This run uses the ASAP7 PDK with modified .lib files. The gates' delay, capacitance and power values were changed, so the results differ from those of the original ASAP7. The other PDK files (.lef, .gds, wire RC) are unchanged.

[config.mk]
export PLATFORM = asap7
export DESIGN_NAME = seg7_frame_reader
export DESIGN_NICKNAME = d
export VERILOG_FILES = /design/src/rtl/seg7_frame_reader.sv
export SDC_FILE = /design/constraint.sdc
export NUM_CORES = 1
export LEC_CHECK = 0
export BUFFER_PORTS_ARGS = -buffer_cell BUFx4_ASAP7_75t_R
export CAP_MARGIN = 20
export CORE_UTILIZATION = 55
export CORNER = TC
export DETAILED_ROUTE_END_ITERATION = 8
export PLACE_DENSITY = 0.79
export SETUP_SLACK_MARGIN = 40.0
export SLEW_MARGIN = 20
export SYNTH_ARGS = -nofsm -noshare
export SYNTH_HDL_FRONTEND = slang
export SYNTH_SLANG_ARGS = --single-unit
export TC_NLDM_LIB_FILES = /design/modified/asap7sc7p5t_AO_RVT_TT_nldm_211120.lib /design/modified/asap7sc7p5t_INVBUF_RVT_TT_nldm_220122.lib /design/modified/asap7sc7p5t_OA_RVT_TT_nldm_211120.lib /design/modified/asap7sc7p5t_SIMPLE_RVT_TT_nldm_211120.lib /design/modified/asap7sc7p5t_SEQ_RVT_TT_nldm_220123.lib
[constraint.sdc]
# times in ps, capacitances in fF
create_clock -name CLOCK_50 -period 1010 [get_ports CLOCK_50]
set_input_delay 50.5 -clock CLOCK_50 [delete_from_list [all_inputs] [get_ports CLOCK_50]]
set_output_delay 50.5 -clock CLOCK_50 [all_outputs]
set_load 1 [all_outputs]
[src/rtl/seg7_frame_reader.sv]
// seg7_frame_reader
//   Receive side of a seven-segment display bus tap. Active-low gfedcba segment
//   patterns arrive one digit per cycle. Each pattern is decoded back to a hex
//   nibble, NUM_DIGITS in-order digits are collected into one frame, and the frame
//   is offered to a consumer over a valid/ready handshake. The block also flags
//   unknown patterns (frame_err), digits that arrive out of order (seq_err), and
//   digits dropped while a frame is still being held (overrun).
//
//   state   | meaning
//   --------+-------------------------------------------------------------
//   COLLECT | collecting digits; cnt_q is the next expected digit index
//   HOLD    | complete frame presented; waiting for frame_ready
module seg7_frame_reader #(
  parameter int NUM_DIGITS = 6,
  parameter int IDX_W      = 3
) (
  input  logic                    CLOCK_50,
  input  logic                    RESET,
  input  logic [6:0]              seg_in,
  input  logic [IDX_W-1:0]        seg_idx,
  input  logic                    seg_valid,
  output logic [4*NUM_DIGITS-1:0] frame_value,
  output logic                    frame_valid,
  input  logic                    frame_ready,
  output logic                    frame_err,
  output logic                    seq_err,
  output logic                    overrun
);

  typedef enum logic {
    ST_COLLECT = 1'b0,
    ST_HOLD    = 1'b1
  } state_t;

  localparam logic [IDX_W-1:0] LAST_IDX = IDX_W'(NUM_DIGITS - 1);
  localparam logic [IDX_W-1:0] IDX_ONE  = IDX_W'(1);

  // Returns {unknown, nibble}. Unknown patterns (including blank) decode to 0.
  function automatic logic [4:0] decode_seg(input logic [6:0] seg);
    logic [4:0] res;
    case (seg)
      7'b1000000: res = {1'b0, 4'h0};
      7'b1111001: res = {1'b0, 4'h1};
      7'b0100100: res = {1'b0, 4'h2};
      7'b0110000: res = {1'b0, 4'h3};
      7'b0011001: res = {1'b0, 4'h4};
      7'b0010010: res = {1'b0, 4'h5};
      7'b0000010: res = {1'b0, 4'h6};
      7'b1111000: res = {1'b0, 4'h7};
      7'b0000000: res = {1'b0, 4'h8};
      7'b0010000: res = {1'b0, 4'h9};
      7'b0001000: res = {1'b0, 4'hA};
      7'b0000011: res = {1'b0, 4'hB};
      7'b1000110: res = {1'b0, 4'hC};
      7'b0100001: res = {1'b0, 4'hD};
      7'b0000110: res = {1'b0, 4'hE};
      7'b0001110: res = {1'b0, 4'hF};
      default:    res = {1'b1, 4'h0};
    endcase
    return res;
  endfunction

  state_t                    state_q, state_d;
  logic [IDX_W-1:0]          cnt_q, cnt_d;
  logic [4*NUM_DIGITS-1:0]   work_q, work_d;
  logic                      err_acc_q, err_acc_d;
  logic [4*NUM_DIGITS-1:0]   frame_value_q, frame_value_d;
  logic                      frame_err_q, frame_err_d;
  logic                      seq_err_q, seq_err_d;
  logic                      overrun_q, overrun_d;

  logic [3:0]                dec_nibble;
  logic                      dec_unknown;
  logic                      collecting;
  logic                      in_order;
  logic                      out_of_order;
  logic                      restart;
  logic                      frame_done;
  logic [IDX_W-1:0]          wr_slot;
  logic [4*NUM_DIGITS-1:0]   work_ins;

  // Decode the incoming pattern and classify the digit against the expected index.
  always_comb begin
    {dec_unknown, dec_nibble} = decode_seg(seg_in);
    collecting   = (state_q == ST_COLLECT);
    in_order     = collecting && seg_valid && (seg_idx == cnt_q);
    out_of_order = collecting && seg_valid && (seg_idx != cnt_q);
    restart      = out_of_order && (seg_idx == '0);
    frame_done   = in_order && (cnt_q == LAST_IDX);
    // A restarting digit always lands in slot 0, an in-order one at cnt_q.
    wr_slot      = in_order ? cnt_q : '0;
  end

  // Work buffer with the current digit merged in; also the source of a completed frame.
  always_comb begin
    work_ins = work_q;
    for (int i = 0; i < NUM_DIGITS; i++) begin
      if (wr_slot == IDX_W'(i)) begin
        work_ins[4*i +: 4] = dec_nibble;
      end
    end
  end

  // FSM state register.
  always_ff @(posedge CLOCK_50 or posedge RESET) begin
    if (RESET) begin
      state_q <= ST_COLLECT;
    end else begin
      state_q <= state_d;
    end
  end

  // FSM next-state logic.
  always_comb begin
    state_d = state_q;
    case (state_q)
      ST_COLLECT: if (frame_done)  state_d = ST_HOLD;
      ST_HOLD:    if (frame_ready) state_d = ST_COLLECT;
      default:    state_d = ST_COLLECT;
    endcase
  end

  // FSM output logic: a frame is offered exactly while held.
  always_comb begin
    frame_valid = (state_q == ST_HOLD);
  end

  // Datapath next-values: digit counter, work buffer, error accumulation, frame load.
  always_comb begin
    cnt_d         = cnt_q;
    work_d        = work_q;
    err_acc_d     = err_acc_q;
    frame_value_d = frame_value_q;
    frame_err_d   = frame_err_q;
    seq_err_d     = out_of_order;
    // Any digit seen while holding is dropped, even if the frame is accepted on
    // the same edge; it never becomes part of the next frame.
    overrun_d     = seg_valid && (state_q == ST_HOLD);

    if (in_order) begin
      work_d = work_ins;
      if (frame_done) begin
        frame_value_d = work_ins;
        frame_err_d   = err_acc_q | dec_unknown;
        cnt_d         = '0;
        err_acc_d     = 1'b0;
      end else begin
        cnt_d     = cnt_q + IDX_ONE;
        err_acc_d = err_acc_q | dec_unknown;
      end
    end else if (out_of_order) begin
      // Partial frame is discarded; a digit 0 starts a fresh frame right away.
      if (restart) begin
        work_d    = work_ins;
        cnt_d     = IDX_ONE;
        err_acc_d = dec_unknown;
      end else begin
        cnt_d     = '0;
        err_acc_d = 1'b0;
      end
    end
  end

  // Datapath registers.
  always_ff @(posedge CLOCK_50 or posedge RESET) begin
    if (RESET) begin
      cnt_q         <= '0;
      work_q        <= '0;
      err_acc_q     <= 1'b0;
      frame_value_q <= '0;
      frame_err_q   <= 1'b0;
      seq_err_q     <= 1'b0;
      overrun_q     <= 1'b0;
    end else begin
      cnt_q         <= cnt_d;
      work_q        <= work_d;
      err_acc_q     <= err_acc_d;
      frame_value_q <= frame_value_d;
      frame_err_q   <= frame_err_d;
      seq_err_q     <= seq_err_d;
      overrun_q     <= overrun_d;
    end
  end

  assign frame_value = frame_value_q;
  assign frame_err   = frame_err_q;
  assign seq_err     = seq_err_q;
  assign overrun     = overrun_q;

endmodule
[asap7_excerpts/config.mk]
# Some lines of asap7/config.mk
# The design's config.mk overrides what is set with ?=.
export DONT_USE_CELLS          = *x1p*_ASAP7* *xp*_ASAP7*
export DONT_USE_CELLS          += SDF* ICG*
export PLACE_DENSITY ?= 0.60
export MIN_ROUTING_LAYER       ?= M2
export MIN_CLK_ROUTING_LAYER   ?= M4
export MAX_ROUTING_LAYER       ?= M7
[asap7_excerpts/tech.lef]
# Some lines of asap7/lef/asap7_tech_1x_201209.lef
LAYER M1
  TYPE ROUTING ;
  DIRECTION VERTICAL ;
  PITCH 0.036 ;
  WIDTH 0.018 ;
END M1
LAYER M2
  TYPE ROUTING ;
  DIRECTION HORIZONTAL ;
  WIDTH 0.018 ;
  PITCH 0.045 0.036 ;
END M2
LAYER M3
  TYPE ROUTING ;
  DIRECTION VERTICAL ;
  PITCH 0.036 ;
  WIDTH 0.018 ;
END M3
LAYER M4
  TYPE ROUTING ;
  DIRECTION HORIZONTAL ;
  PITCH 0.048 ;
  WIDTH 0.024 ;
END M4
LAYER M5
  TYPE ROUTING ;
  DIRECTION VERTICAL ;
  PITCH 0.048 ;
  WIDTH 0.024 ;
END M5
LAYER M6
  TYPE ROUTING ;
  DIRECTION HORIZONTAL ;
  PITCH 0.064 ;
  WIDTH 0.032 ;
END M6
LAYER M7
  TYPE ROUTING ;
  DIRECTION VERTICAL ;
  PITCH 0.064 ;
  WIDTH 0.032 ;
  TYPE ROUTING ;
  DIRECTION VERTICAL ;
END M7
# Some lines of asap7/lef/asap7sc7p5t_28_R_1x_220121a.lef
SITE asap7sc7p5t
  CLASS CORE ;
  SIZE 0.054 BY 0.270 ;
END asap7sc7p5t
[asap7_excerpts/setRC.tcl]
# Some lines of asap7/setRC.tcl
# Resistance in kohm and capacitance in fF, per um of wire. Final timing uses extracted values instead.
set_layer_rc -layer M2 -resistance 4.62311E-02 -capacitance 1.84542E-01
set_layer_rc -layer M3 -resistance 3.63251E-02 -capacitance 1.53955E-01
set_layer_rc -layer M4 -resistance 2.03083E-02 -capacitance 1.89434E-01
set_layer_rc -layer M5 -resistance 1.93005E-02 -capacitance 1.71593E-01
set_layer_rc -layer M6 -resistance 1.18619E-02 -capacitance 1.76146E-01
set_layer_rc -layer M7 -resistance 1.25311E-02 -capacitance 1.47030E-01
set_wire_rc -signal -resistance 3.23151E-02 -capacitance 1.73323E-01
set_wire_rc -clock -resistance 5.13971E-02 -capacitance 1.44549E-01
[asap7_excerpts/modified/cells.lib]
/* modified .lib (not the original values) */
/* Excerpt of the modified library that the flow read. It holds, for a selection of cell families,
   the type with the most total area after synthesis of run 1. It also covers part of the worst
   setup path after synthesis of run 1. Some of that path's arcs have their delay table, with only
   the index points near the path's slews and loads. Where several tables fit an arc's edges, the
   slowest sets its delay; tables that set no delay on this path are left out. The other tables are
   samples, cut to their first index points. All files have the units and conditions of the first.
   Other cells, attributes and tables are omitted. */
/* /design/modified/asap7sc7p5t_AO_RVT_TT_nldm_211120.lib (modified) */
library (asap7sc7p5t_AO_RVT_TT_nldm_211120) {
  delay_model : table_lookup;
  capacitive_load_unit (1,ff);
  leakage_power_unit : "1pW";
  time_unit : "1ps";
  voltage_unit : "1V";
  nom_voltage : 0.7;
  lu_table_template (delay_template_7x7_x1) {
    variable_1 : input_net_transition;
    variable_2 : total_output_net_capacitance;
  }
  cell (AO21x1_ASAP7_75t_R) {
    area : 0.08748;
    leakage_power () {
      value : 101.92;
    }
    pin (Y) {
      direction : output;
      function : "(A1 * A2) + (B)";
      timing () {
        related_pin : "A1";
        timing_sense : positive_unate;
        timing_type : combinational;
        cell_rise (delay_template_7x7_x1) {
          index_1 ("5, 10");
          index_2 ("0.72, 1.44");
          values ( \
            "25.0745, 29.9959", \
            "26.7406, 31.6597" \
          );
        }
      }
    }
    pin (A1) {
      direction : input;
      capacitance : 0.561585;
    }
    pin (A2) {
      direction : input;
      capacitance : 0.57572;
    }
    pin (B) {
      direction : input;
      capacitance : 0.576444;
    }
  }
}
/* /design/modified/asap7sc7p5t_INVBUF_RVT_TT_nldm_220122.lib (modified) */
library (asap7sc7p5t_INVBUF_RVT_TT_nldm_211120) {
  lu_table_template (delay_template_7x7_x1) {
    variable_1 : input_net_transition;
    variable_2 : total_output_net_capacitance;
  }
  cell (BUFx3_ASAP7_75t_R) {
    area : 0.08748;
    leakage_power () {
      value : 282.398;
    }
    pin (Y) {
      direction : output;
      function : "A";
      timing () {
        related_pin : "A";
        timing_sense : positive_unate;
        timing_type : combinational;
        cell_fall (delay_template_7x7_x1) {
          index_1 ("10, 20, 40");
          index_2 ("2.88, 5.76, 11.52");
          values ( \
            "23.6514, 27.9721, 35.6456", \
            "27.8719, 32.1687, 39.6475", \
            "35.1412, 39.5806, 47.2826" \
          );
        }
      }
    }
    pin (A) {
      direction : input;
      capacitance : 0.742916;
    }
  }
  cell (INVx1_ASAP7_75t_R) {
    area : 0.04374;
    leakage_power () {
      value : 66.5064;
    }
    pin (Y) {
      direction : output;
      function : "!A";
      timing () {
        related_pin : "A";
        timing_sense : negative_unate;
        timing_type : combinational;
        cell_rise (delay_template_7x7_x1) {
          index_1 ("5, 10");
          index_2 ("0.72, 1.44");
          values ( \
            "7.66694, 10.9238", \
            "9.65629, 12.8936" \
          );
        }
      }
    }
    pin (A) {
      direction : input;
      capacitance : 0.533138;
    }
  }
}
/* /design/modified/asap7sc7p5t_OA_RVT_TT_nldm_211120.lib (modified) */
library (asap7sc7p5t_OA_RVT_TT_nldm_211120) {
  lu_table_template (delay_template_7x7_x1) {
    variable_1 : input_net_transition;
    variable_2 : total_output_net_capacitance;
  }
  power_lut_template (power_template_7x7_x1) {
    variable_1 : input_transition_time;
    variable_2 : total_output_net_capacitance;
  }
  cell (OA21x2_ASAP7_75t_R) {
    area : 0.10206;
    leakage_power () {
      value : 165.374;
    }
    pin (Y) {
      direction : output;
      function : "(A1 * B) + (A2 * B)";
      timing () {
        related_pin : "B";
        timing_sense : positive_unate;
        timing_type : combinational;
        when : "(A1 * !A2)";
        cell_rise (delay_template_7x7_x1) {
          index_1 ("20, 40");
          index_2 ("1.44, 2.88, 5.76");
          values ( \
            "35.3254, 40.4635, 49.3975", \
            "41.0133, 46.2139, 55.2261" \
          );
        }
      }
      internal_power () {
        related_pin : "B";
        when : "(!A1 * A2)";
        rise_power (power_template_7x7_x1) {
          index_1 ("5, 10, 20");
          index_2 ("1.44, 2.88");
          values ( \
            "0.137306, 0.143941", \
            "0.134378, 0.140814", \
            "0.13107, 0.13405" \
          );
        }
      }
    }
    pin (A1) {
      direction : input;
      capacitance : 0.52695;
    }
    pin (A2) {
      direction : input;
      capacitance : 0.555646;
    }
    pin (B) {
      direction : input;
      capacitance : 0.544021;
    }
  }
}
/* /design/modified/asap7sc7p5t_SIMPLE_RVT_TT_nldm_211120.lib (modified) */
library (asap7sc7p5t_SIMPLE_RVT_TT_nldm_211120) {
  lu_table_template (delay_template_7x7_x1) {
    variable_1 : input_net_transition;
    variable_2 : total_output_net_capacitance;
  }
  power_lut_template (power_template_7x7_x1) {
    variable_1 : input_transition_time;
    variable_2 : total_output_net_capacitance;
  }
  cell (AND3x1_ASAP7_75t_R) {
    area : 0.08748;
    leakage_power () {
      value : 71.5396;
    }
    pin (Y) {
      direction : output;
      function : "(A * B * C)";
      timing () {
        related_pin : "A";
        timing_sense : positive_unate;
        timing_type : combinational;
        cell_rise (delay_template_7x7_x1) {
          index_1 ("5, 10, 20");
          index_2 ("0.72, 1.44");
          values ( \
            "25.8458, 30.309", \
            "27.3748, 31.8939", \
            "30.7568, 35.1459" \
          );
        }
      }
    }
    pin (A) {
      direction : input;
      capacitance : 0.62514;
    }
    pin (B) {
      direction : input;
      capacitance : 0.586196;
    }
    pin (C) {
      direction : input;
      capacitance : 0.585427;
    }
  }
  cell (NAND2x1_ASAP7_75t_R) {
    area : 0.08748;
    leakage_power () {
      value : 106.746;
    }
    pin (Y) {
      direction : output;
      function : "(!A) + (!B)";
      timing () {
        related_pin : "B";
        timing_sense : negative_unate;
        timing_type : combinational;
        cell_fall (delay_template_7x7_x1) {
          index_1 ("20, 40");
          index_2 ("2.88, 5.76");
          values ( \
            "25.5538, 37.4193", \
            "33.3606, 47.1668" \
          );
        }
      }
      internal_power () {
        related_pin : "B";
        rise_power (power_template_7x7_x1) {
          index_1 ("5, 10");
          index_2 ("0.72, 1.44, 2.88");
          values ( \
            "0.164811, 0.171367, 0.176677", \
            "0.158327, 0.163464, 0.169405" \
          );
        }
      }
    }
    pin (A) {
      direction : input;
      capacitance : 1.16842;
    }
    pin (B) {
      direction : input;
      capacitance : 1.16859;
    }
  }
  cell (NOR2x1_ASAP7_75t_R) {
    area : 0.08748;
    leakage_power () {
      value : 66.4709;
    }
    pin (Y) {
      direction : output;
      function : "(!A * !B)";
      timing () {
        related_pin : "A";
        timing_sense : negative_unate;
        timing_type : combinational;
        cell_rise (delay_template_7x7_x1) {
          index_1 ("5, 10, 20");
          index_2 ("0.72, 1.44, 2.88");
          values ( \
            "13.6743, 17.808, 25.9515", \
            "15.8897, 20.056, 28.2419", \
            "19.407, 24.0431, 32.2728" \
          );
        }
      }
    }
    pin (A) {
      direction : input;
      capacitance : 0.971319;
    }
    pin (B) {
      direction : input;
      capacitance : 0.986665;
    }
  }
  cell (OR4x1_ASAP7_75t_R) {
    area : 0.10206;
    leakage_power () {
      value : 99.4861;
    }
    pin (Y) {
      direction : output;
      function : "(A) + (B) + (C) + (D)";
      timing () {
        related_pin : "D";
        timing_sense : positive_unate;
        timing_type : combinational;
        cell_fall (delay_template_7x7_x1) {
          index_1 ("40, 80");
          index_2 ("0.72, 1.44");
          values ( \
            "65.7306, 71.9535", \
            "73.223, 79.6403" \
          );
        }
      }
    }
    pin (A) {
      direction : input;
      capacitance : 0.590213;
    }
    pin (B) {
      direction : input;
      capacitance : 0.546336;
    }
    pin (C) {
      direction : input;
      capacitance : 0.542299;
    }
    pin (D) {
      direction : input;
      capacitance : 0.56156;
    }
  }
  cell (TIEHIx1_ASAP7_75t_R) {
    area : 0.04374;
    leakage_power () {
      value : 0.973285;
    }
    pin (H) {
      direction : output;
      function : "1";
    }
  }
  cell (XOR2x2_ASAP7_75t_R) {
    area : 0.16038;
    leakage_power () {
      value : 291.94;
    }
    pin (Y) {
      direction : output;
      function : "(A * !B) + (!A * B)";
      timing () {
        related_pin : "A";
        timing_sense : negative_unate;
        timing_type : combinational;
        when : "B";
        cell_rise (delay_template_7x7_x1) {
          index_1 ("20, 40, 80, 160");
          index_2 ("1.44, 2.88, 5.76");
          values ( \
            "36.6836, 40.4102, 46.8554", \
            "41.8131, 45.577, 52.027", \
            "49.2196, 52.9638, 59.4022", \
            "59.877, 63.6364, 70.0903" \
          );
        }
      }
    }
    pin (A) {
      direction : input;
      capacitance : 1.0958;
    }
    pin (B) {
      direction : input;
      capacitance : 1.15672;
    }
  }
}
/* /design/modified/asap7sc7p5t_SEQ_RVT_TT_nldm_220123.lib (modified) */
library (asap7sc7p5t_SEQ_RVT_TT_nldm_220123) {
  lu_table_template (delay_template_7x7) {
    variable_1 : input_net_transition;
    variable_2 : total_output_net_capacitance;
  }
  power_lut_template (passive_power_template_7x1) {
    variable_1 : input_transition_time;
  }
  cell (DFFASRHQNx1_ASAP7_75t_R) {
    area : 0.37908;
    leakage_power () {
      value : 199.103;
    }
    pin (QN) {
      direction : output;
      function : "IQN";
      timing () {
        related_pin : "CLK";
        timing_sense : non_unate;
        timing_type : rising_edge;
        cell_fall (delay_template_7x7) {
          index_1 ("5, 10");
          index_2 ("2.88, 5.76, 11.52");
          values ( \
            "65.8718, 79.0324, 100.215", \
            "67.5665, 80.727, 101.914" \
          );
        }
      }
    }
    pin (CLK) {
      direction : input;
      capacitance : 0.453641;
      internal_power () {
        when : "(!D * !RESETN * !SETN * !QN)";
        rise_power (passive_power_template_7x1) {
          index_1 ("5, 10, 20");
          values ( \
            "0.355129, 0.351264, 0.344773" \
          );
        }
      }
    }
    pin (D) {
      direction : input;
      capacitance : 0.550445;
    }
    pin (RESETN) {
      direction : input;
      capacitance : 0.724994;
    }
    pin (SETN) {
      direction : input;
      capacitance : 1.05786;
    }
    ff (IQN,IQNN) {
      clear : "!SETN";
      clocked_on : "CLK";
      next_state : "!D";
      preset : "!RESETN";
    }
  }
}
# results with the modified .lib
==> Word-level counts from Yosys, hierarchy flattened <==
Cells that the tools add are included.
{ "word_totals": {"reg_bits": 56, "out_inout_bits": 28} }
{ "op_classes": {"muxes": 22, "reduce_logical": 13, "bitwise_logic": 2, "n_addsub": 1, "eq_ne": 23} }
{ "op_table": {"columns": ["cell", "n"], "rows": [
  ["one-hot mux 5 bit (16 select lines)", 1],
  ["2-to-1 mux 24 bit", 3],
  ["equality test 7 bit, second input constant", 4],
  ["2-to-1 mux 4 bit", 6],
  ["equality test 7 x 5 -> 1 bit, second input constant", 3],
  ["equality test 7 x 6 -> 1 bit, second input constant", 3],
  ["equality test 7 x 2 -> 1 bit, second input constant", 2],
  ["equality test 7 x 4 -> 1 bit, second input constant", 2],
  ["2-to-1 mux 3 bit", 4],
  ["equality test 3 bit, second input constant", 3],
  ["equality test 7 x 3 -> 1 bit, second input constant", 1],
  ["logical NOT 7 bit", 1],
  ["2-to-1 mux 1 bit", 7],
  ["equality test 3 x 2 -> 1 bit, second input constant", 2],
  ["logical AND 1 bit", 6],
  ["logical NOT 3 bit", 2],
  ["AND reduction 2 bit", 2],
  ["nonzero test 2 bit", 2],
  ["adder 3 x 1 -> 3 bit, second input constant", 1],
  ["equality test 3 x 1 -> 1 bit, second input constant", 1],
  ["equality test 3 bit", 1],
  ["!= test 3 bit", 1],
  ["one-hot mux 1 bit (2 select lines)", 1],
  ["NOT 1 bit", 1],
  ["bitwise OR 1 bit", 1]
]} }

==> Logic depth before layout (Yosys ltp) <==
Gate-level depths: netlist of run 1.
{ "logic_depth": {"ltp_word": 9, "mapped_depth": 9, "mapped_depth_nobuf": 6} }

==> Worst setup path after synthesis of run 1 <==
Ideal clock, no wire load.
{ "synth_path": {"kind": "reg2reg", "start": "register cnt_q[2]", "end": "register work_q[15]", "path_stages_with_launch": 9, "setup_slack_ps": 623.1, "path_buffers": 2, "arrival_ps": 365.8, "period_less_slack_ps": 386.9, "path_cell_list": "DFFASRHQNx1 -> XOR2x2 -> AND3x1 -> BUFx3 -> NAND2x1 -> OR4x1 -> BUFx3 -> NAND2x1 -> OA21x2"} }
{ "synth_via": {"elab_chain_cells": 8, "elab_cells_between_ends": 14, "cone_classes": "3 x eq/ne; 5 x mux; 6 x reduce/logical"} }
{ "synth_rtl": {"columns": ["item", "line_no", "source"], "rows": [
  ["start, declared", "64", "logic [IDX_W-1:0] cnt_q, cnt_d;"],
  ["start signal, assigned", "175", "cnt_q <= cnt_d;"],
  ["equality test 3 bit", "86", "in_order = collecting && seg_valid && (seg_idx == cnt_q);"],
  ["logical AND 1 bit", "86", null],
  ["2-to-1 mux 3 bit", "91", "wr_slot = in_order ? cnt_q : '0;"],
  ["equality test 3 x 2 -> 1 bit", "98", "if (wr_slot == IDX_W'(i)) begin"],
  ["2-to-1 mux 4 bit", "98", null],
  ["2-to-1 mux 24 bit", "153", "if (restart) begin"],
  ["2-to-1 mux 24 bit", "151", "end else if (out_of_order) begin"],
  ["2-to-1 mux 24 bit", "140", "if (in_order) begin"],
  ["end signal, assigned", "176", "work_q <= work_d;"],
  ["end, declared", "65", "logic [4*NUM_DIGITS-1:0] work_q, work_d;"]
]} }
Parallel ways exist; a longest one is shown, timed or not. The select of a mux whose other input is x is not followed.
A chain may end at the register's enable or synchronous reset.

==> Worst setup path after layout of run 1 <==
{ "layout_path": {"start": "register cnt_q[1]", "end": "register work_q[15]"} }
Same word-level chain as after synthesis.

==> Cells and area after synthesis of run 1, for the excerpt's cell types <==
{ "synth_cell_usage": {"columns": ["cell_type", "n", "area_um2"], "rows": [
  ["DFFASRHQNx1", 52, 19.712],
  ["OA21x2", 33, 3.368],
  ["NAND2x1", 33, 2.887],
  ["INVx1", 37, 1.618],
  ["NOR2x1", 15, 1.312],
  ["AO21x1", 14, 1.225],
  ["AND3x1", 11, 0.962],
  ["OR4x1", 8, 0.816],
  ["BUFx3", 7, 0.612],
  ["XOR2x2", 3, 0.481],
  ["TIEHIx1", 1, 0.044],
  ["other types (17)", 50, 5.045],
  ["all cells", 264, 38.083]
]} }

==> Slew, load and delay along the worst setup path after synthesis of run 1 <==
Ideal clock, no wire load.
{ "synth_path_start": {"kind": "reg2reg", "launch_clk_at_ps": 0.0} }
{ "synth_arcs": {"columns": ["cell_type", "arc", "edges", "input_transition_ps", "load_cap_fF", "cell_delay_ps", "t_out_ps"], "rows": [
  ["DFFASRHQNx1", "CLK to QN", "rise to fall", 0.0, 5.39, 75.6, 75.6],
  ["XOR2x2", "A to Y", "fall to rise", 53.0, 0.62, 42.1, 117.7],
  ["AND3x1", "A to Y", "rise to rise", 10.0, 0.74, 27.5, 145.2],
  ["BUFx3", "A to Y", "rise to rise", 15.3, 5.40, 28.7, 173.9],
  ["NAND2x1", "B to Y", "rise to fall", 23.0, 3.90, 31.0, 204.9],
  ["OR4x1", "D to Y", "fall to fall", 42.3, 0.74, 66.4, 271.3],
  ["BUFx3", "A to Y", "fall to fall", 22.3, 8.00, 36.0, 307.2],
  ["NAND2x1", "B to Y", "fall to rise", 25.9, 1.11, 24.0, 331.3],
  ["OA21x2", "B to Y", "rise to rise", 28.6, 0.55, 34.6, 365.8]
]} }
{ "synth_path_end": {"arrival_ps": 365.8, "t_required_ps": 989.0, "setup_slack_ps": 623.1} }

# results with the modified .lib
==> results.yml, run 1 <==
status:
  status: "finished, final reports clean"
place:
  placed_area_sq_um: 45.15
  detailedPlace.worstSlack_ps: 547.1
  gp_routability_congestion: 0.5117
  dp.final_hpwl_um: 466.3
  portBuffers: 41
  placedCellCount: 403
power:
  power.density_cell_area_nw_per_um2: 3439
  power_uw: 160.0
  cellLeakagePower_nw: 38.50
  vdd_drop_max_uv: 825.2
synthesis:
  synth.cells.most_frequent: "DFFASRHQNx1 (52), INVx1 (37), NAND2x1 (33), OA21x2 (33), NOR2x1 (15)"
  most_common_cell_in_the_netlist: "DFFASRHQNx1"
  synth_top_cells_by_area: "DFFASRHQNx1 (52%), OA21x2 (8.8%), NAND2x1 (7.6%)"
  synth_largest_type_area_fraction_pct: 51.76
  ys_warn_count: 1
  synth_top_area_cell: "DFFASRHQNx1"
  syn-instance-count: 264
  ys_async_sr_fraction_pct: 100.0
  ys_seq_elements: 52
  mean_syn_cell_area_sq_um: 0.1443
  yosysSeqAreaShare_pct: 51.76
  synth_area_sq_um: 38.08
  synthFlopType: "DFFASRHQNx1"
  synthDistinctLibCells: 28
sta:
  timing_worst_slew_pin_value_ps: 155.0
  final_period_minus_worst_setup_slack_ps: 471.6
  worst_clock_skew_ps: 7.446
  worst_slack_ps: 538.4
  count_of_final_hold_check_violations: 0
  rsz0062_at_grt: "no"
  finalHoldWorstSlack_ps: 7.730
  final.period_utilization_pct: 46.69
  timing.setup.tns_ps: 0
  slew_headroom_pct: 51.56
  count_of_final_max_slew_check_failures: 0
  report.final.setup_viol: 0
  max_freq_ghz: 2.120
clock_network:
  total_clock_buffers_created_by_cts: 5
  maximum_buffer_depth_of_the_clock_tree: 2
  htree_num_levels: 2
  holdBufCountCts: 1
  clock_sinks: 52
  cts.clk_slew.worst_paths_ps: 51
  clk_latency_ps: 69
  cts_tree: "done"
  postCtsResizedCells: 0
  cts.root.buffer_cell: "BUFx2"
  post-cts-setup-buffer-count: 0
cells_and_area:
  layoutNonFillerInstCount: 415
  synthesis_to_finish_area_growth_pct: 22.13
  nets: 368
  fillerInstances: 370
  design_area_sq_um: 46.51
  share_of_cells_above_drive_strength_1_pct: 30.70
  num_antenna_cells: 0
  finish.utilization_pct: 69.50
setup_path:
  timing.critical_path.fanout_max: 9
  endpoint_of_the_lowest_slack_register_to_register_path: "work_q[15]$_DFFE_PP0P_"
  cp_num_cells: 6
  timing.reg2reg.worst_path_depth: 6
  worst_path_dominant_cell_family: "simple AND/OR/NAND/NOR gates"
  worst-path-buf-inv: 0
  start_kind: "flop"
  critical_path.endpoint: "work_q[15]$_DFFE_PP0P_"
  worst_path_max_delay_cell: "OR4x1"
  r2r-start: "cnt_q[1]$_DFFE_PP0P_"
  cp.arrival_ps: 522
  cp.required_ps: 1061
  worstSetupPathType: "reg -> reg"
  cp-end-kind: "flop"
  crit_path_cell_trace: "XOR2x2, AND3x1, NAND2x1, OR4x1, NAND2x1, OA21x2"
  critPathLaunch: "cnt_q[1]$_DFFE_PP0P_"
  internal_reg_to_reg_setup_slack_ps: 538
  critical-path-top-cell-by-count: "NAND2x1"
  critical-path-max-stage-delay_ps: 120
detailed_routing:
  detail-route-antenna-nets: 0
  viasPerCell: 6.173
  routed.top_layer: "M5"
  drt_first_iter_violations: 19
  m3RoutedLength_um: 312
  remaining_drc_errors: 0
  m4_wirelength_um: 66
  finalWirelength_um: 650
  firstDrtPassIters: 2
  routed-via-count: 2562
  routed_length_on_m2_um: 253
  wl_per_instance_um: 1.566
die:
  die-width_um: 10.32
  fp-row-count: 30
  initial_core_util_pct: 56.91
  chipHeight_um: 10.32
  dieArea_sq_um: 106.5
  coreArea_sq_um: 66.92
  ioPinCount: 42
hold_path:
  timing.hold.worst_path_depth: 2
  min_delay_path_class: "in -> reg"
global_route:
  gr-usage-all-layers_pct: 7.602
  grt_start_max_net_pins: 53
  grt_pass1_wl_um: 1059
  grt_overflow: 0
  via_count_of_the_first_global_routing_pass: 2277
run:
  max-cap-violations: 0
[power by group]
part           switching [mW]  internal [mW]  total (mW)
Combinational          0.0171         0.0188      0.0359
Clock                  0.0188         0.0110      0.0298
Sequential            0.00855         0.0856      0.0942
[how the worst min path moves through the flow]
stage                                    start                    endpoint  slack (ps)
floorplan                          frame_ready       frame_valid$_DFF_PP0_          50
global placement    frame_value[0]$_DFFE_PP0P_  frame_value[0]$_DFFE_PP0P_          60
detailed placement       frame_err$_DFFE_PP0P_       frame_err$_DFFE_PP0P_          63
CTS                                  seg_valid           overrun$_DFF_PP0_           7
global route                         seg_valid           overrun$_DFF_PP0_           3
finish                               seg_valid           overrun$_DFF_PP0_           8
[metal layers]
| layer | track usage [%] | vias up |
|---|---|---|
| M4 | 2.919 | 23 |
| M6 | 0 | 0 |
| M1 | - | 989 |
| M7 | 0 | - |
| M5 | 2.414 | 0 |
| M3 | 14.37 | 150 |
| M2 | 17.68 | 1400 |
[placed cells by master, fill, tap and decap left out]
cell type    count
AND2x2           9
AND3x1          11
AND4x1           4
AND4x2           1
AND5x1           2
AO21x1          14
AO32x1           3
AOI21x1          3
AOI22x1          1
BUFx12f          1
BUFx2            7
BUFx3            1
BUFx4           41
BUFx6f           1
BUFx8            2
DFFASRHQNx1     52
INVx1           36
INVx2            3
INVx4            1
NAND2x1         33
NOR2x1          15
NOR2x2           1
OA211x2          2
OA21x2          33
OAI21x1          7
OR2x2            2
OR3x1            4
OR4x1            8
OR4x2            1
OR5x1            1
TIEHIx1         52
XOR2x2           3
[state kept, by name, indices dropped and copies added, names as in the netlist]
name,flops
seq_err,1
err_acc_q,1
frame_value,24
cnt_q,3
work_q,20
frame_err,1
frame_valid,1
overrun,1
[cell families (layout without fill, tap and decap cells)]
| kind of cell | after synthesis | after routing | share of synthesized area, % |
|---|---|---|---|
| AND/OR/NAND/NOR | 92 | 92 | 22.13 |
| buffers and inverters | 53 | 93 | 7.695 |
| flip-flops | 52 | 52 | 51.76 |
| other | 1 | 52 | 0.1149 |
| AO/OA/AOI/OAI | 63 | 63 | 17.04 |
| XOR/XNOR | 3 | 3 | 1.263 |
[worst register-to-register path, stage delays in order (launching register included)]
cell         delay [ps]
DFFASRHQNx1          93
XOR2x2               44
AND3x1               56
NAND2x1              52
OR4x1               120
NAND2x1              49
OA21x2               41
[layout make-up]
type | count | area (sq um) | share of cell area [%]
Clock buffer | 7 | 0.7144 | 1.536
Clock inverter | 1 | 0.08748 | 0.1881
Inverter | 39 | 1.750 | 3.762
Multi-Input combinational cell | 158 | 15.40 | 33.10
Sequential cell | 52 | 19.71 | 42.38
Tap cell | 60 | 1.750 | 3.762
Tie cell | 52 | 2.274 | 4.890
Timing Repair Buffer | 46 | 4.826 | 10.38
Note: power is estimated with default switching activity, not from simulation.
==> inputs of run 2 (changes only) <==
Settings changed: ABC_AREA set to 1, CORE_UTILIZATION 55 to 53.
Clock period 1010 ps to 390 ps, I/O delays scaled along.
# results with the modified .lib
==> run 2 against run 1 <==
Against the previous run:
- total power grew 120%
- hold slack better by 9.3 ps
- via count is 18% higher
- die area is 17% higher
- final cell count is 21% higher
- maximum frequency grew 34%
- first-iteration DRC count increased to 4.4 times the previous value
- flip-flop and latch count did not move
- routed wire length rose by 21%
- clock-buffer cell count unchanged
- synthesized area rose by 16%
==> results.yml, run 2 <==
die:
  dieArea_sq_um: 124.1
  die-width_um: 11.14
  fp-row-count: 33
  initial_core_util_pct: 54.78
  ioPinCount: 42
  coreArea_sq_um: 80.83
  chipHeight_um: 11.14
global_route:
  gr-usage-all-layers_pct: 7.797
  via_count_of_the_first_global_routing_pass: 2762
  grt_overflow: 0
  grt_start_max_net_pins: 53
  grt_pass1_wl_um: 1265
synthesis:
  synth_top_cells_by_area: "DFFASRHQNx1 (45%), OAI21x1 (14%), NAND2x1 (6.3%)"
  synthFlopType: "DFFASRHQNx1"
  synth_area_sq_um: 44.28
  synth.cells.most_frequent: "INVx1 (56), DFFASRHQNx1 (52), OAI21x1 (52)"
  syn-instance-count: 319
  ys_seq_elements: 52
  yosysSeqAreaShare_pct: 44.52
  synthDistinctLibCells: 32
  ys_warn_count: 1
  mean_syn_cell_area_sq_um: 0.1388
  synth_largest_type_area_fraction_pct: 44.52
  ys_async_sr_fraction_pct: 100.0
  most_common_cell_in_the_netlist: "INVx1"
  synth_top_area_cell: "DFFASRHQNx1"
place:
  placedCellCount: 474
  portBuffers: 41
  dp.final_hpwl_um: 569.4
  gp_routability_congestion: 0.5702
clock_network:
  htree_num_levels: 2
  clock_sinks: 52
  cts.root.buffer_cell: "BUFx2"
  cts_tree: "done"
  total_clock_buffers_created_by_cts: 5
  cts.clk_slew.worst_paths_ps: 55
  clk_latency_ps: 71
  maximum_buffer_depth_of_the_clock_tree: 2
power:
  cellLeakagePower_nw: 51.60
  power.density_cell_area_nw_per_um2: 6214
  power.switching_uw: 101.7
  share_comb_of_total_power_pct: 19.4
  sw_share_pct: 29.55
  p_clk_share_pct: 23.2
  pwr-share-seq_pct: 57.3
  p_int_uw: 242.3
  vdd_drop_max_uv: 2177
cells_and_area:
  layout_common_cells: "INVx1 (55), OAI21x1 (52), DFFASRHQNx1 (52), TIEHIx1 (52), BUFx4 (41)"
  synthesis_to_finish_area_growth_pct: 25.03
  nets: 449
  num_antenna_cells: 0
  share_of_cells_above_drive_strength_1_pct: 29.82
  largest_reg_flops: 24
  layout_commonest_cell: "INVx1"
  fillerInstances: 449
  layoutNonFillerInstCount: 502
detailed_routing:
  drt_first_iter_violations: 84
  firstDrtPassIters: 4
  wl_per_instance_um: 1.570
  viasPerCell: 6.008
  routed-via-count: 3016
  detail-route-antenna-nets: 0
  finalWirelength_um: 788
  remaining_drc_errors: 0
status:
  status: "finished, final reports clean"
sta:
  count_of_final_hold_check_violations: 0
  count_of_final_max_slew_check_failures: 0
  timing_worst_slew_pin_value_ps: 76.07
  finalHoldWorstSlack_ps: 17.01
  worst_clock_skew_ps: 7.562
  report.final.setup_viol: 0
  final_period_minus_worst_setup_slack_ps: 352.0
  slew_headroom_pct: 76.23
  rsz0062_at_grt: "yes"
  final.period_utilization_pct: 90.26
  max_freq_ghz: 2.841
  timing.setup.tns_ps: 0
hold_path:
  min_delay_path_class: "in -> reg"
  min_delay_worst_endpoint: "overrun$_DFF_PP0_"
  timing.hold.worst_path_depth: 4
  source_of_the_worst_hold_timing_path: "seg_valid"
setup_path:
  r2r-start: "cnt_q[0]$_DFFE_PP0P_"
  endpoint_of_the_lowest_slack_register_to_register_path: "work_q[2]$_DFFE_PP0P_"
  timing.critical_path.fanout_max: 8
  start_kind: "flop"
  cp.arrival_ps: 402
  timing.reg2reg.worst_path_depth: 7
  internal_reg_to_reg_setup_slack_ps: 38
  cp-end-kind: "flop"
  worstSetupPathType: "reg -> reg"
  cp.required_ps: 440
run:
  max-cap-violations: 0
[run 2: power by group through the flow]
stage | registers [mW] | logic [mW] | clock network (mW)
5_1_grt | 0.198 | 0.0706 | 0.0847
6_report | 0.197 | 0.0668 | 0.0800
2_1_floorplan | 0.204 | 0.0525 | 0
4_1_cts | 0.197 | 0.0638 | 0.0809
3_3_place_gp | 0.204 | 0.0623 | 0
3_5_place_dp | 0.204 | 0.0628 | 0
[run 2: final cells by class]
cell class              count  area [sq um]  area share (%)
clock buffers               7        0.6853           1.238
clock inverters             1        0.3208          0.5794
inverters                  66         3.178           5.741
multi-input cells         191         20.57           37.16
flip-flops and latches     52         19.71           35.61
well taps                  66         1.925           3.476
tie cells                  52         2.274           4.109
repair buffers             67         6.692           12.09
[run 2: how the worst max path moves through the flow]
stage                               from  slack, ps                     endpoint
floorplan           cnt_q[1]$_DFFE_PP0P_         48       work_q[16]$_DFFE_PP0P_
global placement    cnt_q[2]$_DFFE_PP0P_         43  frame_value[13]$_DFFE_PP0P_
detailed placement  cnt_q[2]$_DFFE_PP0P_         36  frame_value[13]$_DFFE_PP0P_
CTS                 cnt_q[0]$_DFFE_PP0P_         39        work_q[2]$_DFFE_PP0P_
global route        cnt_q[0]$_DFFE_PP0P_         30        work_q[2]$_DFFE_PP0P_
finish              cnt_q[0]$_DFFE_PP0P_         38        work_q[2]$_DFFE_PP0P_
[run 2: logic make-up after synthesis]
logic type	after synthesis	synth area share (%)
AOI/OAI and AO/OA	86	21.11
xor gates and xnor gates	3	1.120
DFF	52	44.52
buffers and inverters	75	9.055
and+or+nand+nor	102	24.10
other	1	0.09878
[run 2: worst max-delay path, stage by stage (launching register included)]
cell and delay (ps):
DFFASRHQNx1 78, XOR2x1 32, AND3x4 36, AND2x4 34, OA21x2 49, NAND2x1 41, OAI21x1 32, OAI21x1 27
[run 2: timing repair]
action | 4_1_cts | 5_1_grt
hold buffers | 4 | 4
hold endpoints to repair | 2 | 7
setup buffers | 2 | 8
gates resized for setup | 1 | 3
gates cloned | 0 | 0
pin swaps | 1 | 10
setup endpoints to repair | 15 | 21
[run 2: stage by stage]
| stage | util, % | cell area (sq um) | worst slack (ps) | power [mW] |
|---|---|---|---|---|
| 2_1_floorplan | - | 46.51 | 47.57 | 0.2564 |
| 3_3_place_gp | 64.66 | 52.27 | 42.88 | 0.2666 |
| 3_5_place_dp | 64.66 | 52.27 | 36.28 | 0.2672 |
| 4_1_cts | 66.50 | 53.76 | 38.86 | 0.3421 |
| 5_1_grt | 68.49 | 55.36 | 29.77 | 0.3530 |
| 6_report | 68.49 | 55.36 | 37.99 | 0.3440 |
[run 2: metal layers]
metal	track usage (%)	wire, um	vias to the layer above
M4	2.449	72	26
M7	0	0	-
M1	-	-	1170
M5	1.493	16	0
M6	0	0	0
M2	18.31	304	1655
M3	15.73	395	165
==> inputs of run 3 (changes only) <==
Settings changed: BUFFER_PORTS_ARGS -buffer_cell BUFx4_ASAP7_75t_R to unset, CORE_UTILIZATION 53 to 55, DONT_BUFFER_PORTS set to 1, PLACE_DENSITY 0.79 to 0.77.
# results with the modified .lib
==> run 3 against run 2 <==
Against the previous run:
- register-to-register slack improved by 8 ps
- clock-buffer cell count is 2 lower
- global-route usage is 0.31 points higher
- hold slack worse by 9.9 ps
- die area fell by 3.0%
- first-iteration DRC count shrank 61%
- design area down 6.7%
- flip-flop and latch count is the same
- critical path type unchanged
- sequential power hardly changed
- via count decreased by 3.2%
- total power shrank 5.2%
- clock skew increased by 0.71 ps
==> results.yml, run 3 (same netlist as run 2, synthesis figures left out) <==
cells_and_area:
  synthesis_to_finish_area_growth_pct: 16.60
  largest_reg_flops: 24
  nets: 414
  share_of_cells_above_drive_strength_1_pct: 23.94
  fillerInstances: 432
  design_area_sq_um: 51.63
  num_antenna_cells: 0
  layout_common_cells: "INVx1 (56), OAI21x1 (52), DFFASRHQNx1 (52), TIEHIx1 (52), NAND2x1 (29)"
  layout_commonest_cell: "INVx1"
sta:
  worst_slack_ps: 46.20
  slew_headroom_pct: 75.37
  max_freq_ghz: 2.909
  final.period_utilization_pct: 88.15
  worst_clock_skew_ps: 8.272
  count_of_final_hold_check_violations: 0
  rsz0062_at_grt: "yes"
  timing.setup.tns_ps: 0
  count_of_final_max_slew_check_failures: 0
  timing_worst_slew_pin_value_ps: 78.81
  report.final.setup_viol: 0
  final_period_minus_worst_setup_slack_ps: 343.8
place:
  detailedPlace.worstSlack_ps: 24.03
  dp.final_hpwl_um: 544.5
  placed_area_sq_um: 47.94
  portBuffers: 0
  gp_routability_congestion: 0.5803
die:
  dieArea_sq_um: 120.4
  die-width_um: 10.97
  coreArea_sq_um: 76.98
  ioPinCount: 42
  initial_core_util_pct: 57.52
  fp-row-count: 32
  chipHeight_um: 10.97
hold_path:
  min_delay_path_class: "in -> reg"
global_route:
  grt_pass1_wl_um: 1265
  grt_overflow: 0
  grt_start_max_net_pins: 53
  gr-usage-all-layers_pct: 8.102
  via_count_of_the_first_global_routing_pass: 2658
setup_path:
  cp.required_ps: 441
  critical-path-max-stage-delay_ps: 75
  cp.arrival_ps: 394
  worst_path_max_delay_cell: "DFFASRHQNx1"
  start_kind: "flop"
  worst_path_dominant_cell_family: "simple AND/OR/NAND/NOR gates"
  crit_path_cell_trace: "XOR2x2, AND3x4, AND2x4, INVx3, OR3x2, NAND2x1, OA21x2"
  worst-path-buf-inv: 1
  worstSetupPathType: "reg -> reg"
  timing.critical_path.fanout_max: 5
  cp-end-kind: "flop"
clock_network:
  cts_tree: "done"
  htree_num_levels: 2
  maximum_buffer_depth_of_the_clock_tree: 2
  total_clock_buffers_created_by_cts: 5
  clk_latency_ps: 70
  clock_sinks: 52
  cts.clk_slew.worst_paths_ps: 53
  cts.root.buffer_cell: "BUFx2"
status:
  status: "finished, final reports clean"
detailed_routing:
  wl_per_instance_um: 1.688
  viasPerCell: 6.275
  drt_first_iter_violations: 33
  detail-route-antenna-nets: 0
  firstDrtPassIters: 4
  finalWirelength_um: 785
  routed-via-count: 2918
  remaining_drc_errors: 0
run:
  max-cap-violations: 0
power:
  power.density_cell_area_nw_per_um2: 6314
  vdd_drop_max_uv: 2177
  cellLeakagePower_nw: 41.26
-- run 3: final cells by class --
class / instances / area (sq um) / share of cell area [%]
tap: 64 / 1.866 / 3.615
clock inverter: 3 / 0.4520 / 0.8755
inverter: 66 / 3.178 / 6.156
tie: 52 / 2.274 / 4.406
sequential: 52 / 19.71 / 38.18
timing repair buffer: 31 / 2.989 / 5.789
clock buffer: 5 / 0.3645 / 0.7060
multi-input combinational: 192 / 20.79 / 40.27
-- run 3: worst reg2reg max path, stage by stage (launching register included) --
cell	delay (ps)
DFFASRHQNx1	75
XOR2x2	40
AND3x4	38
AND2x4	34
INVx3	14
OR3x2	62
NAND2x1	28
OA21x2	34
-- run 3: report_power, final --
part	internal [mW]	switching, mW	total (mW)	leakage (nW)
logic	0.0219	0.0404	0.0624	33.6
clock network	0.0148	0.0508	0.0656	0.822
registers	0.191	0.00733	0.198	6.88
total	0.227	0.0985	0.326	41.3
-- run 3: worst paths after layout --
kind	slack [ps]	depth (start not counted)	start	to
hold / removal	7	4	seg_valid	overrun$_DFF_PP0_
setup / recovery	46	7	cnt_q[1]$_DFFE_PP0P_	work_q[16]$_DFFE_PP0P_
max in group asynchronous	306	6	RESET	cnt_q[2]$_DFFE_PP0P_
hold reg to reg	58	1	frame_value[21]$_DFFE_PP0P_	frame_value[21]$_DFFE_PP0P_
min in group asynchronous	12	5	RESET	work_q[9]$_DFFE_PP0P_
setup reg to reg	46	7	cnt_q[1]$_DFFE_PP0P_	work_q[16]$_DFFE_PP0P_
-- run 3: routing by layer --
| layer | up-vias | wire, um | part of all wire, % | GRT usage, % |
|---|---|---|---|---|
| M3 | 187 | 381 | 49 | 15.35 |
| M2 | 1602 | 289 | 37 | 19.65 |
| M1 | 1103 | - | - | - |
| M4 | 26 | 91 | 12 | 2.577 |
| M7 | - | 0 | 0 | 0 |
| M5 | 0 | 24 | 3.1 | 2.195 |
| M6 | 0 | 0 | 0 | 0 |
-- run 3: through the flow --
step	hold slack, ps	std cells	utilization (%)	total power, mW
after global placement	19.73	430	62.27	0.2604
after global routing	4.514	465	67.06	0.3360
final	7.118	465	67.06	0.3260
after CTS	3.896	452	64.92	0.3236
after floorplan	19.26	370	-	0.2564
after detailed placement	20.56	430	62.27	0.2614
-- run 3: timing repair --
action                     in CTS  in global routing
cloned                          1                  0
pin swaps                       6                  6
setup endpoints to repair      33                 20
hold buffers                    8                  3
gates resized for setup         3                  4
hold endpoints to repair       54                 21
setup buffers                   5                  8
